**src/rtl/req_enc_defs.vh**
```
// req_enc_defs.vh
// Shared defaults for the request encoder: default line count / index width
// and the two arbitration mode codes used for the RR parameter.
`ifndef REQ_ENC_DEFS_VH
`define REQ_ENC_DEFS_VH

`define REQ_ENC_N_DEFAULT 4
`define REQ_ENC_W_DEFAULT 2
`define REQ_ENC_RR_FIXED  0
`define REQ_ENC_RR_ROUND  1

`endif

```
**src/rtl/req_encoder_n_pkg.sv**
```systemverilog
// req_encoder_n_pkg
// Purpose: constants and helpers shared by the request encoder, its
// interface and its priority picker.
// Contents:
//   N_DEFAULT / W_DEFAULT  default line count and index width
//   RR_FIXED / RR_ROUND    arbitration mode codes for the RR parameter
//   more_than_one()        true when a vector has two or more bits set
package req_encoder_n_pkg;

`include "req_enc_defs.vh"

  localparam int N_DEFAULT = `REQ_ENC_N_DEFAULT;
  localparam int W_DEFAULT = `REQ_ENC_W_DEFAULT;
  localparam int RR_FIXED  = `REQ_ENC_RR_FIXED;
  localparam int RR_ROUND  = `REQ_ENC_RR_ROUND;

  // Clearing the lowest set bit leaves something behind only when at least
  // two bits were set, which avoids a full popcount.
  function automatic logic more_than_one(input logic [31:0] v);
    return |(v & (v - 32'd1));
  endfunction

endpackage

```
**src/rtl/req_encoder_n_if.sv**
```systemverilog
// req_encoder_n_if
// Purpose: bundles the request inputs, the valid/ready index stream and the
// status outputs of req_encoder_n.
// Signals:
//   e          capture enable
//   req        N request lines
//   out_valid  output holds a transaction
//   out_ready  consumer accepts
//   out_idx    granted index
//   out_multi  more than one request was pending when out_idx was loaded
//   ovf        pulse: edge seen on an already pending bit
//   pending    sticky pending register
// Modports: master = the side driving requests and consuming the stream,
//           slave  = the encoder itself.
interface req_encoder_n_if #(
  parameter int N = req_encoder_n_pkg::N_DEFAULT
);
  localparam int W = (N > 1) ? $clog2(N) : 1;

  logic         e;
  logic [N-1:0] req;
  logic         out_valid;
  logic         out_ready;
  logic [W-1:0] out_idx;
  logic         out_multi;
  logic         ovf;
  logic [N-1:0] pending;

  modport master (
    output e, req, out_ready,
    input  out_valid, out_idx, out_multi, ovf, pending
  );

  modport slave (
    input  e, req, out_ready,
    output out_valid, out_idx, out_multi, ovf, pending
  );

endinterface

```
**src/rtl/req_encoder_n_prio_pick.sv**
```systemverilog
// prio_pick
// Purpose: purely combinational selection of one index out of a vector of
// available requests.
// Ports:
//   avail  in   N  candidate request bits
//   ptr    in   W  round-robin start position (ignored in fixed mode)
//   idx    out  W  selected index (0 when avail is empty)
//   multi  out  1  more than one candidate present
// RR = RR_FIXED picks the highest set index; RR = RR_ROUND picks the first
// set index at or above ptr, wrapping from N-1 back to 0.
module prio_pick
  import req_encoder_n_pkg::*;
#(
  parameter int N  = N_DEFAULT,
  parameter int W  = W_DEFAULT,
  parameter int RR = RR_FIXED
) (
  input  logic [N-1:0] avail,
  input  logic [W-1:0] ptr,
  output logic [W-1:0] idx,
  output logic         multi
);

  logic [W-1:0] fix_idx;
  logic [W-1:0] rr_idx;
  logic         rr_found;

  // Fixed priority: later (higher) indices overwrite earlier ones.
  always_comb begin
    fix_idx = '0;
    for (int i = 0; i < N; i++) begin
      if (avail[i]) begin
        fix_idx = W'(i);
      end
    end
  end

  // Round robin: walk N positions starting at ptr, wrapping at N, and keep
  // the first hit.
  always_comb begin
    rr_idx   = '0;
    rr_found = 1'b0;
    for (int i = 0; i < N; i++) begin
      int j;
      j = int'(ptr) + i;
      if (j >= N) begin
        j = j - N;
      end
      if (!rr_found && avail[j]) begin
        rr_found = 1'b1;
        rr_idx   = W'(j);
      end
    end
  end

  always_comb begin
    idx   = (RR == RR_ROUND) ? rr_idx : fix_idx;
    multi = more_than_one(32'(avail));
  end

endmodule

```
**src/rtl/req_encoder_n.sv**
```systemverilog
// req_encoder_n
// Purpose: turns rising edges on N request lines into sticky pending bits
// and streams one binary index per transaction on a valid/ready output.
// Typical use is funnelling interrupt/event lines into one indexed stream.
// Parameters:
//   N   number of request lines (2..32)
//   RR  RR_FIXED = highest index wins, RR_ROUND = round robin
// Ports:
//   clk    single clock, rising edge
//   rst_n  asynchronous active-low reset
//   bus    req_encoder_n_if.slave: e, req, out_ready in;
//          out_valid, out_idx, out_multi, ovf, pending out
module req_encoder_n
  import req_encoder_n_pkg::*;
#(
  parameter int N  = N_DEFAULT,
  parameter int RR = RR_FIXED,
  localparam int W = (N > 1) ? $clog2(N) : 1
) (
  input  logic            clk,
  input  logic            rst_n,
  req_encoder_n_if.slave  bus
);

  localparam logic [N-1:0] ONE_N = N'(1);
  localparam logic [W-1:0] LAST  = W'(N - 1);

  logic [N-1:0] req_q,       req_d;
  logic [N-1:0] pending_q,   pending_d;
  logic         out_valid_q, out_valid_d;
  logic [W-1:0] out_idx_q,   out_idx_d;
  logic         out_multi_q, out_multi_d;
  logic         ovf_q,       ovf_d;
  logic [W-1:0] rr_ptr_q,    rr_ptr_d;

  logic [N-1:0] rise;
  logic [N-1:0] clr;
  logic [N-1:0] avail;
  logic         accept;
  logic [W-1:0] pick_idx;
  logic         pick_multi;

  prio_pick #(
    .N  (N),
    .W  (W),
    .RR (RR)
  ) u_pick (
    .avail (avail),
    .ptr   (rr_ptr_q),
    .idx   (pick_idx),
    .multi (pick_multi)
  );

  // Next-state logic. avail is built from the registered pending minus the
  // bit being accepted this cycle, so a fresh edge always needs one cycle in
  // pending before it can be granted, and the accepted bit is never granted
  // twice unless it re-pends. A new edge on the accepted bit wins over its
  // clear and re-pends it without counting as an overflow.
  always_comb begin
    rise   = bus.req & ~req_q;
    accept = out_valid_q & bus.out_ready;
    clr    = accept ? (ONE_N << out_idx_q) : '0;
    avail  = pending_q & ~clr;

    req_d     = bus.req;
    pending_d = (pending_q & ~clr) | (bus.e ? rise : '0);
    ovf_d     = bus.e & (|(rise & pending_q & ~clr));

    out_valid_d = out_valid_q;
    out_idx_d   = out_idx_q;
    out_multi_d = out_multi_q;
    if (!out_valid_q || bus.out_ready) begin
      if (|avail) begin
        out_valid_d = 1'b1;
        out_idx_d   = pick_idx;
        out_multi_d = pick_multi;
      end else begin
        out_valid_d = 1'b0;
      end
    end

    rr_ptr_d = rr_ptr_q;
    if (accept) begin
      rr_ptr_d = (out_idx_q == LAST) ? '0 : out_idx_q + W'(1);
    end
  end

  always_ff @(posedge clk or negedge rst_n) begin
    if (!rst_n) begin
      req_q       <= '0;
      pending_q   <= '0;
      out_valid_q <= 1'b0;
      out_idx_q   <= '0;
      out_multi_q <= 1'b0;
      ovf_q       <= 1'b0;
      rr_ptr_q    <= '0;
    end else begin
      req_q       <= req_d;
      pending_q   <= pending_d;
      out_valid_q <= out_valid_d;
      out_idx_q   <= out_idx_d;
      out_multi_q <= out_multi_d;
      ovf_q       <= ovf_d;
      rr_ptr_q    <= rr_ptr_d;
    end
  end

  assign bus.out_valid = out_valid_q;
  assign bus.out_idx   = out_idx_q;
  assign bus.out_multi = out_multi_q;
  assign bus.ovf       = ovf_q;
  assign bus.pending   = pending_q;

endmodule

```
**src/flat_wrapper.sv**
```systemverilog
// flat-port wrapper written by rule: the top's interface ports become plain ports
module req_encoder_n_flat import req_encoder_n_pkg::*;
#(
  parameter int N  = N_DEFAULT,
  parameter int RR = RR_FIXED,
  localparam int W = (N > 1) ? $clog2(N) : 1
)
  (clk, rst_n, bus_e, bus_req, bus_out_ready, bus_out_valid, bus_out_idx, bus_out_multi, bus_ovf, bus_pending);
  req_encoder_n_if #(.N(N)) bus_i ();
  input  logic clk;
  input  logic rst_n;
  input wire logic [$bits(bus_i.e)-1:0] bus_e;
  input wire logic [$bits(bus_i.req)-1:0] bus_req;
  input wire logic [$bits(bus_i.out_ready)-1:0] bus_out_ready;
  output wire logic [$bits(bus_i.out_valid)-1:0] bus_out_valid;
  output wire logic [$bits(bus_i.out_idx)-1:0] bus_out_idx;
  output wire logic [$bits(bus_i.out_multi)-1:0] bus_out_multi;
  output wire logic [$bits(bus_i.ovf)-1:0] bus_ovf;
  output wire logic [$bits(bus_i.pending)-1:0] bus_pending;
  assign bus_i.e = bus_e;
  assign bus_i.req = bus_req;
  assign bus_i.out_ready = bus_out_ready;
  assign bus_out_valid = bus_i.out_valid;
  assign bus_out_idx = bus_i.out_idx;
  assign bus_out_multi = bus_i.out_multi;
  assign bus_ovf = bus_i.ovf;
  assign bus_pending = bus_i.pending;
  req_encoder_n #(.N(N), .RR(RR)) u_core (.clk(clk), .rst_n(rst_n), .bus(bus_i));
endmodule
```
**config.mk**
```make
export PLATFORM = asap7
export DESIGN_NAME = req_encoder_n_flat
export DESIGN_NICKNAME = d
export VERILOG_FILES = /design/src/rtl/req_encoder_n_pkg.sv /design/src/rtl/req_encoder_n_if.sv /design/src/rtl/req_encoder_n_prio_pick.sv /design/src/rtl/req_encoder_n.sv /design/src/flat_wrapper.sv
export VERILOG_INCLUDE_DIRS = /design/src /design/src/rtl
export SDC_FILE = /design/constraint.sdc
export NUM_CORES = 1
export LEC_CHECK = 0
export ABC_AREA = 0
export BUFFER_PORTS_ARGS = -buffer_cell BUFx2_ASAP7_75t_R
export CAP_MARGIN = 20
export CORE_MARGIN = 1.2
export CORE_UTILIZATION = 25
export CORNER = TC
export CTS_BUF_LIST = BUFx2_ASAP7_75t_R BUFx4_ASAP7_75t_R BUFx8_ASAP7_75t_R
export CTS_CLUSTER_SIZE = 28
export DETAILED_ROUTE_END_ITERATION = 10
export HOLD_SLACK_MARGIN = 12.0
export SLEW_MARGIN = 20
export SYNTH_ARGS = -nofsm -noshare
export SYNTH_HDL_FRONTEND = slang
export SYNTH_SLANG_ARGS = --single-unit
```
**constraint.sdc**
```tcl
# times in ps, capacitances in fF
create_clock -name clk -period 445 [get_ports clk]
set_clock_uncertainty 15 [all_clocks]
set_input_delay 111.25 -clock clk [delete_from_list [all_inputs] [get_ports clk]]
set_output_delay 111.25 -clock clk [all_outputs]
set_load 1 [all_outputs]
```
==> results of run 1 <==
==> report_power, final <==
group	switching, mW	internal (mW)	total [mW]
combinational	0.0401	0.0453	0.0854
sequential	0.0107	0.0488	0.0595
clock	0.0113	0.00913	0.0205
total	0.0621	0.103	0.165
==> final timing paths <==
path / slack, ps / end / startpoint / cells after the start
min in group clk: 55 / u_core.req_q[1]$_DFF_PN0_ / bus_req[1] / 1
setup reg to reg: 171 / u_core.bus.out_multi$_DFFE_PN0P_ / u_core.bus.out_idx[0]$_DFFE_PN0P_ / 6
max in group asynchronous: 344 / u_core.bus.pending[1]$_DFF_PN0_ / rst_n / 1
hold reg to reg: 59 / u_core.bus.pending[0]$_DFF_PN0_ / u_core.req_q[0]$_DFF_PN0_ / 2
setup / recovery: 150 / bus_out_idx[0] / u_core.bus.out_idx[0]$_DFFE_PN0P_ / 2
hold / removal: 53 / u_core.bus.pending[2]$_DFF_PN0_ / rst_n / 1
==> synth_stat cells (all sizes together) <==
master / count
OAI21: 1
AO21: 6
NAND2: 1
OA21: 2
OR3: 2
OR2: 6
XNOR2: 1
AO22: 3
OA31: 2
INV: 11
NOR2: 1
AND2: 1
AND3: 6
TIEHI: 1
AOI21: 1
OR4: 2
DFFASRHQN: 13
OR5: 2
==> per-stage QoR <==
stage	hold slack, ps	cell area (um^2)
after CTS	52.9	12.8
after detailed placement	61.6	12.5
after global routing	51.7	12.8
after floorplan	59.0	10.0
final	53.1	12.8
after global placement	61.3	12.5
==> kinds of logic after synthesis <==
logic type,Yosys count,share of synthesized area
other cells,1,0.00461
flops,13,0.519
simple gates,21,0.209
buf+inv,11,0.0599
compound gates,15,0.189
xor+xnor,1,0.0184
==> worst max-delay path, delay by kind of cell (launching register included) <==
| family | cells | cell delay (ps) |
|---|---|---|
| flops | 1 | 83 |
| buf+inv | 2 | 43 |
==> registers in the layout, indices dropped and copies added, names as in the netlist <==
register              count
u_core.bus.out_idx        2
u_core.bus.out_multi      1
u_core.bus.out_valid      1
u_core.bus.ovf            1
u_core.bus.pending        4
u_core.req_q              4
==> area by class of cell <==
cell class | count | area [um^2]
sequential | 13 | 4.93
inverter | 11 | 0.569
fill | 195 | 23.5
tap | 44 | 1.28
multi-input combinational | 37 | 3.95
clock buffer | 4 | 0.292
tie | 13 | 0.569
timing repair buffer | 16 | 1.17
==> routing by layer <==
metal	GRT usage	share of wire
M2	0.0677	0.44
M3	0.0522	0.44
M4	0.0256	0.11
M5	0.00681	0.0059
M6	0	0
M7	0	0
==> flow_summary.yaml, run 1 <==
detailed_routing:
  routed_wl_um: 170
  wl_m3_um: 74
  antenna_left: 0
  vias: 647
  routedWlPerCell_um: 1.23
  drt-initial-drc-count: 12
  drt-vias-per-instance: 4.69
  wl_m4_um: 19
  dr.pass1.iters: 2
  drc: 0
  wl_m2_um: 75
power_and_ir_drop:
  leakagePower_nw: 7.35
  total_power_mw: 0.165
  ir_drop_v: 0.00222
  p_per_area_nw_per_um2: 13000
worst_setup_path:
  crit_type: "reg2out"
  critPathLaunchType: "flop"
  critPathArrivalTime_ps: 169
  path_cells: "INVx1 -> BUFx2"
  cp_slowest_cell: "DFFASRHQNx1"
  cp_max_fo: 6
  cpPeakStageDelay_ps: 83
  crit_required_ps: 319
  crit_path_end_kind: "primary output"
timing:
  tightestPinTransition_ps: 72.5
  rsz0062_at_grt: "false"
  period_minus_slack_ps: 295
  relSlewSlack: 0.774
  drv_slew: 0
  hold_viol: 0
  setup_tns_ps: 0
  clock.fmax_mhz: 3390
  setup_viol: 0
  finalCritPeriodShare: 0.663
  timing.final.ws_setup_ps: 150
global_routing:
  grt_pass1_wl_um: 288
  grt_pass1_vias: 637
  grtUsageTotal: 0.0309
  grt_max_degree: 14
  grt-ovfl-total: 0
status:
  status: "finished, final reports clean"
floorplan:
  core_area_um2: 36.2
  dieArea_um2: 73.3
  rows: 22
  fp.dieW_um: 8.56
  die-height_um: 8.56
  io_pins: 17
  initial_core_util: 0.262
clock_network:
  cts_buffers: 3
  cts.sinks: 13
  postCtsSetupBuffers: 0
  clockRootBuffer: "BUFx2"
  cts_tree: "built"
  cts_resized: 0
  cts.clk_slew.worst_paths_ps: 25
  cts_hold_buffers: 0
  clockBufferDepth: 2
  htree_levels: 1
  clock_latency_ps: 42
cells_and_area:
  layout_commonest_cell: "BUFx2"
  antennaDiodeCount: 0
  drive_gt1_frac: 0.351
  area_delta_synth_final_pct: 34.4
  fin_nets: 103
  fin_cells: 138
  layout_common_cells: "BUFx2, DFFASRHQNx1, TIEHIx1"
  postLayoutCoreUtil: 0.352
synth:
  ys_seq_area_frac: 0.519
  synth_area_leaders: "DFFASRHQNx1, AND3x1, AO21x1, OR2x2, OA31x2"
  yosys_warnings: 1
  avgSynthCellArea_um2: 0.153
  synth_top_area_cell: "DFFASRHQNx1"
  synth_seq_cells: 13
  synthesis.area_um2: 9.49
  synth_top_cell_area_share: 0.519
  syn_inst: 62
  ys_types: 19
flow_run:
  cap_violations: 0
min_path:
  hold_class: "in2async"
placement:
  dp_slack_ps: 122
  dpl.cell_count: 134
  hpwl_um: 137
  portBuffers: 16
  gp_congestion: 0.470
(Power assumes the default switching activity.)
==> run 2: changes to the inputs <==
==> constraint.sdc (replaced) <==
# times in ps, capacitances in fF
create_clock -name clk -period 260 [get_ports clk]
set_clock_uncertainty 15 [all_clocks]
set_input_delay 65 -clock clk [delete_from_list [all_inputs] [get_ports clk]]
set_output_delay 65 -clock clk [all_outputs]
set_load 1 [all_outputs]
==> run 2 against run 1 <==
  * Total power grew 88%
  * Critical endpoint is now u_core.bus.out_multi$_DFFE_PN0P_
  * Cell count grew 9.4%
  * Die area is the same
  * Utilization grew 3.1 points
  * Largest power group unchanged
  * Combinational power grew 110%
  * Sequential share of layout area shrank 3.2 points
  * Sequential power grew 65%
==> flow_summary.yaml, run 2 (synthesized netlist as in run 1, its figures left out) <==
timing:
  period_minus_slack_ps: 257
  hold_ws_ps: 20.4
  rsz0062_at_grt: "true"
  relSlewSlack: 0.820
  drv_slew: 0
  clock.fmax_mhz: 3880
  finalCritPeriodShare: 0.990
  setup_tns_ps: 0
  hold_viol: 0
  setup_viol: 0
  tightestPinTransition_ps: 57.5
cells_and_area:
  fillers: 202
  fin_cells: 151
  antennaDiodeCount: 0
  area_delta_synth_final_pct: 46.4
  postLayoutCoreUtil: 0.383
  layout_common_cells: "BUFx2, DFFASRHQNx1, TIEHIx1"
  fin_nets: 116
  layout_commonest_cell: "BUFx2"
  drive_gt1_frac: 0.439
placement:
  gp_congestion: 0.470
  dpl.cell_count: 141
  portBuffers: 16
  hpwl_um: 153
min_path:
  hold_class: "in2async"
global_routing:
  grt_use_m3: 0.0639
  grt_pass1_vias: 682
  grt_pass1_wl_um: 318
  grt-ovfl-total: 0
  grt_use_m2: 0.0682
  grtUsageTotal: 0.0340
  use_m4: 0.0261
  top_usage_layer: "M2"
  grt_max_degree: 14
detailed_routing:
  antenna_left: 0
  routedWlPerCell_um: 1.23
  routed_wl_um: 185
  drt-initial-drc-count: 5
  vias: 708
  dr.pass1.iters: 2
  drt-vias-per-instance: 4.69
  drc: 0
clock_network:
  clockBufferDepth: 2
  htree_levels: 1
  clockRootBuffer: "BUFx2"
  cts.sinks: 13
  cts_buffers: 3
  clock_latency_ps: 43
  cts.clk_slew.worst_paths_ps: 26
  cts_tree: "built"
worst_setup_path:
  crit_required_ps: 273
  rrSetupSlack_ps: 3
  cp_max_fo: 5
  critPathArrivalTime_ps: 271
  critPathLaunchType: "flop"
  crit_path_end_kind: "flop"
  r2r_end: "u_core.bus.out_multi$_DFFE_PN0P_"
  crit_type: "reg2reg"
  r2r-start: "u_core.bus.out_idx[1]$_DFFE_PN0P_"
  reg2reg_depth: 6
flow_run:
  cap_violations: 0
floorplan:
  core_area_um2: 36.2
  initial_core_util: 0.262
  dieArea_um2: 73.3
  rows: 22
  die-height_um: 8.56
  io_pins: 17
  fp.dieW_um: 8.56
status:
  status: "finished, final reports clean"
power_and_ir_drop:
  leakagePower_nw: 8.82
  p_per_area_nw_per_um2: 22300
  ir_drop_v: 0.00403
run 2: how the worst max path moves through the flow:
stage | start | end | slack [ps] | depth (start not counted)
after global routing | u_core.bus.out_idx[1]$_DFFE_PN0P_ | u_core.bus.out_multi$_DFFE_PN0P_ | -5 | 6
after floorplan | u_core.bus.out_idx[0]$_DFFE_PN0P_ | u_core.bus.out_multi$_DFFE_PN0P_ | 2 | 6
final | u_core.bus.out_idx[1]$_DFFE_PN0P_ | u_core.bus.out_multi$_DFFE_PN0P_ | 3 | 6
after global placement | bus_out_ready | u_core.bus.out_multi$_DFFE_PN0P_ | -2 | 7
after CTS | u_core.bus.out_idx[0]$_DFFE_PN0P_ | bus_out_idx[0] | 0.4 | 3
after detailed placement | bus_out_ready | u_core.bus.out_multi$_DFFE_PN0P_ | -7 | 7
run 2: area by class of cell:
cell class	instances	area, um^2	share of cell area
clock buffer	3	0.219	0.0157
tap	44	1.28	0.0923
clock inverter	1	0.0583	0.00420
timing repair buffer	29	2.30	0.166
inverter	11	0.583	0.0420
sequential	13	4.93	0.355
tie	13	0.569	0.0409
multi-input combinational	37	3.95	0.284
run 2: layer usage:
layer | routed length [um] | vias to the layer above
M7 | 0 | -
M6 | 0 | 0
M5 | 2 | 0
M4 | 19 | 6
M3 | 85 | 29
M2 | 79 | 386
M1 | - | 287
run 2: metrics by stage:
stage / cell area (um^2) / power (mW) / worst slack (ps)
floorplan: 10.0 / 0.216 / 1.94
global placement: 13.1 / 0.273 / -2.26
detailed placement: 13.1 / 0.275 / -7.10
CTS: 13.8 / 0.309 / 0.413
global route: 13.9 / 0.326 / -4.78
finish: 13.9 / 0.310 / 2.54
run 2: worst max-delay path, stage by stage (launching register included):
cell	delay (ps)
DFFASRHQNx1	77
OR2x2	30
OA31x2	34
XNOR2x1	24
OR3x1	18
AND3x1	24
OA21x2	20
run 2: power breakdown:
part / total [mW] / switching (mW) / leakage, nW / internal [mW]
Combinational: 0.179 / 0.0786 / 6.19 / 0.100
Clock: 0.0332 / 0.0204 / 0.256 / 0.0128
Sequential: 0.0983 / 0.0148 / 2.38 / 0.0835
Total: 0.310 / 0.114 / 8.82 / 0.197
run 2: repair_timing:
item / in CTS / in global routing
gates resized for setup: 0 / 2
setup buffers: 0 / 1
endpoints found under the hold margin: 17 / 0
hold buffers: 5 / 0
setup endpoints to repair: 0 / 2
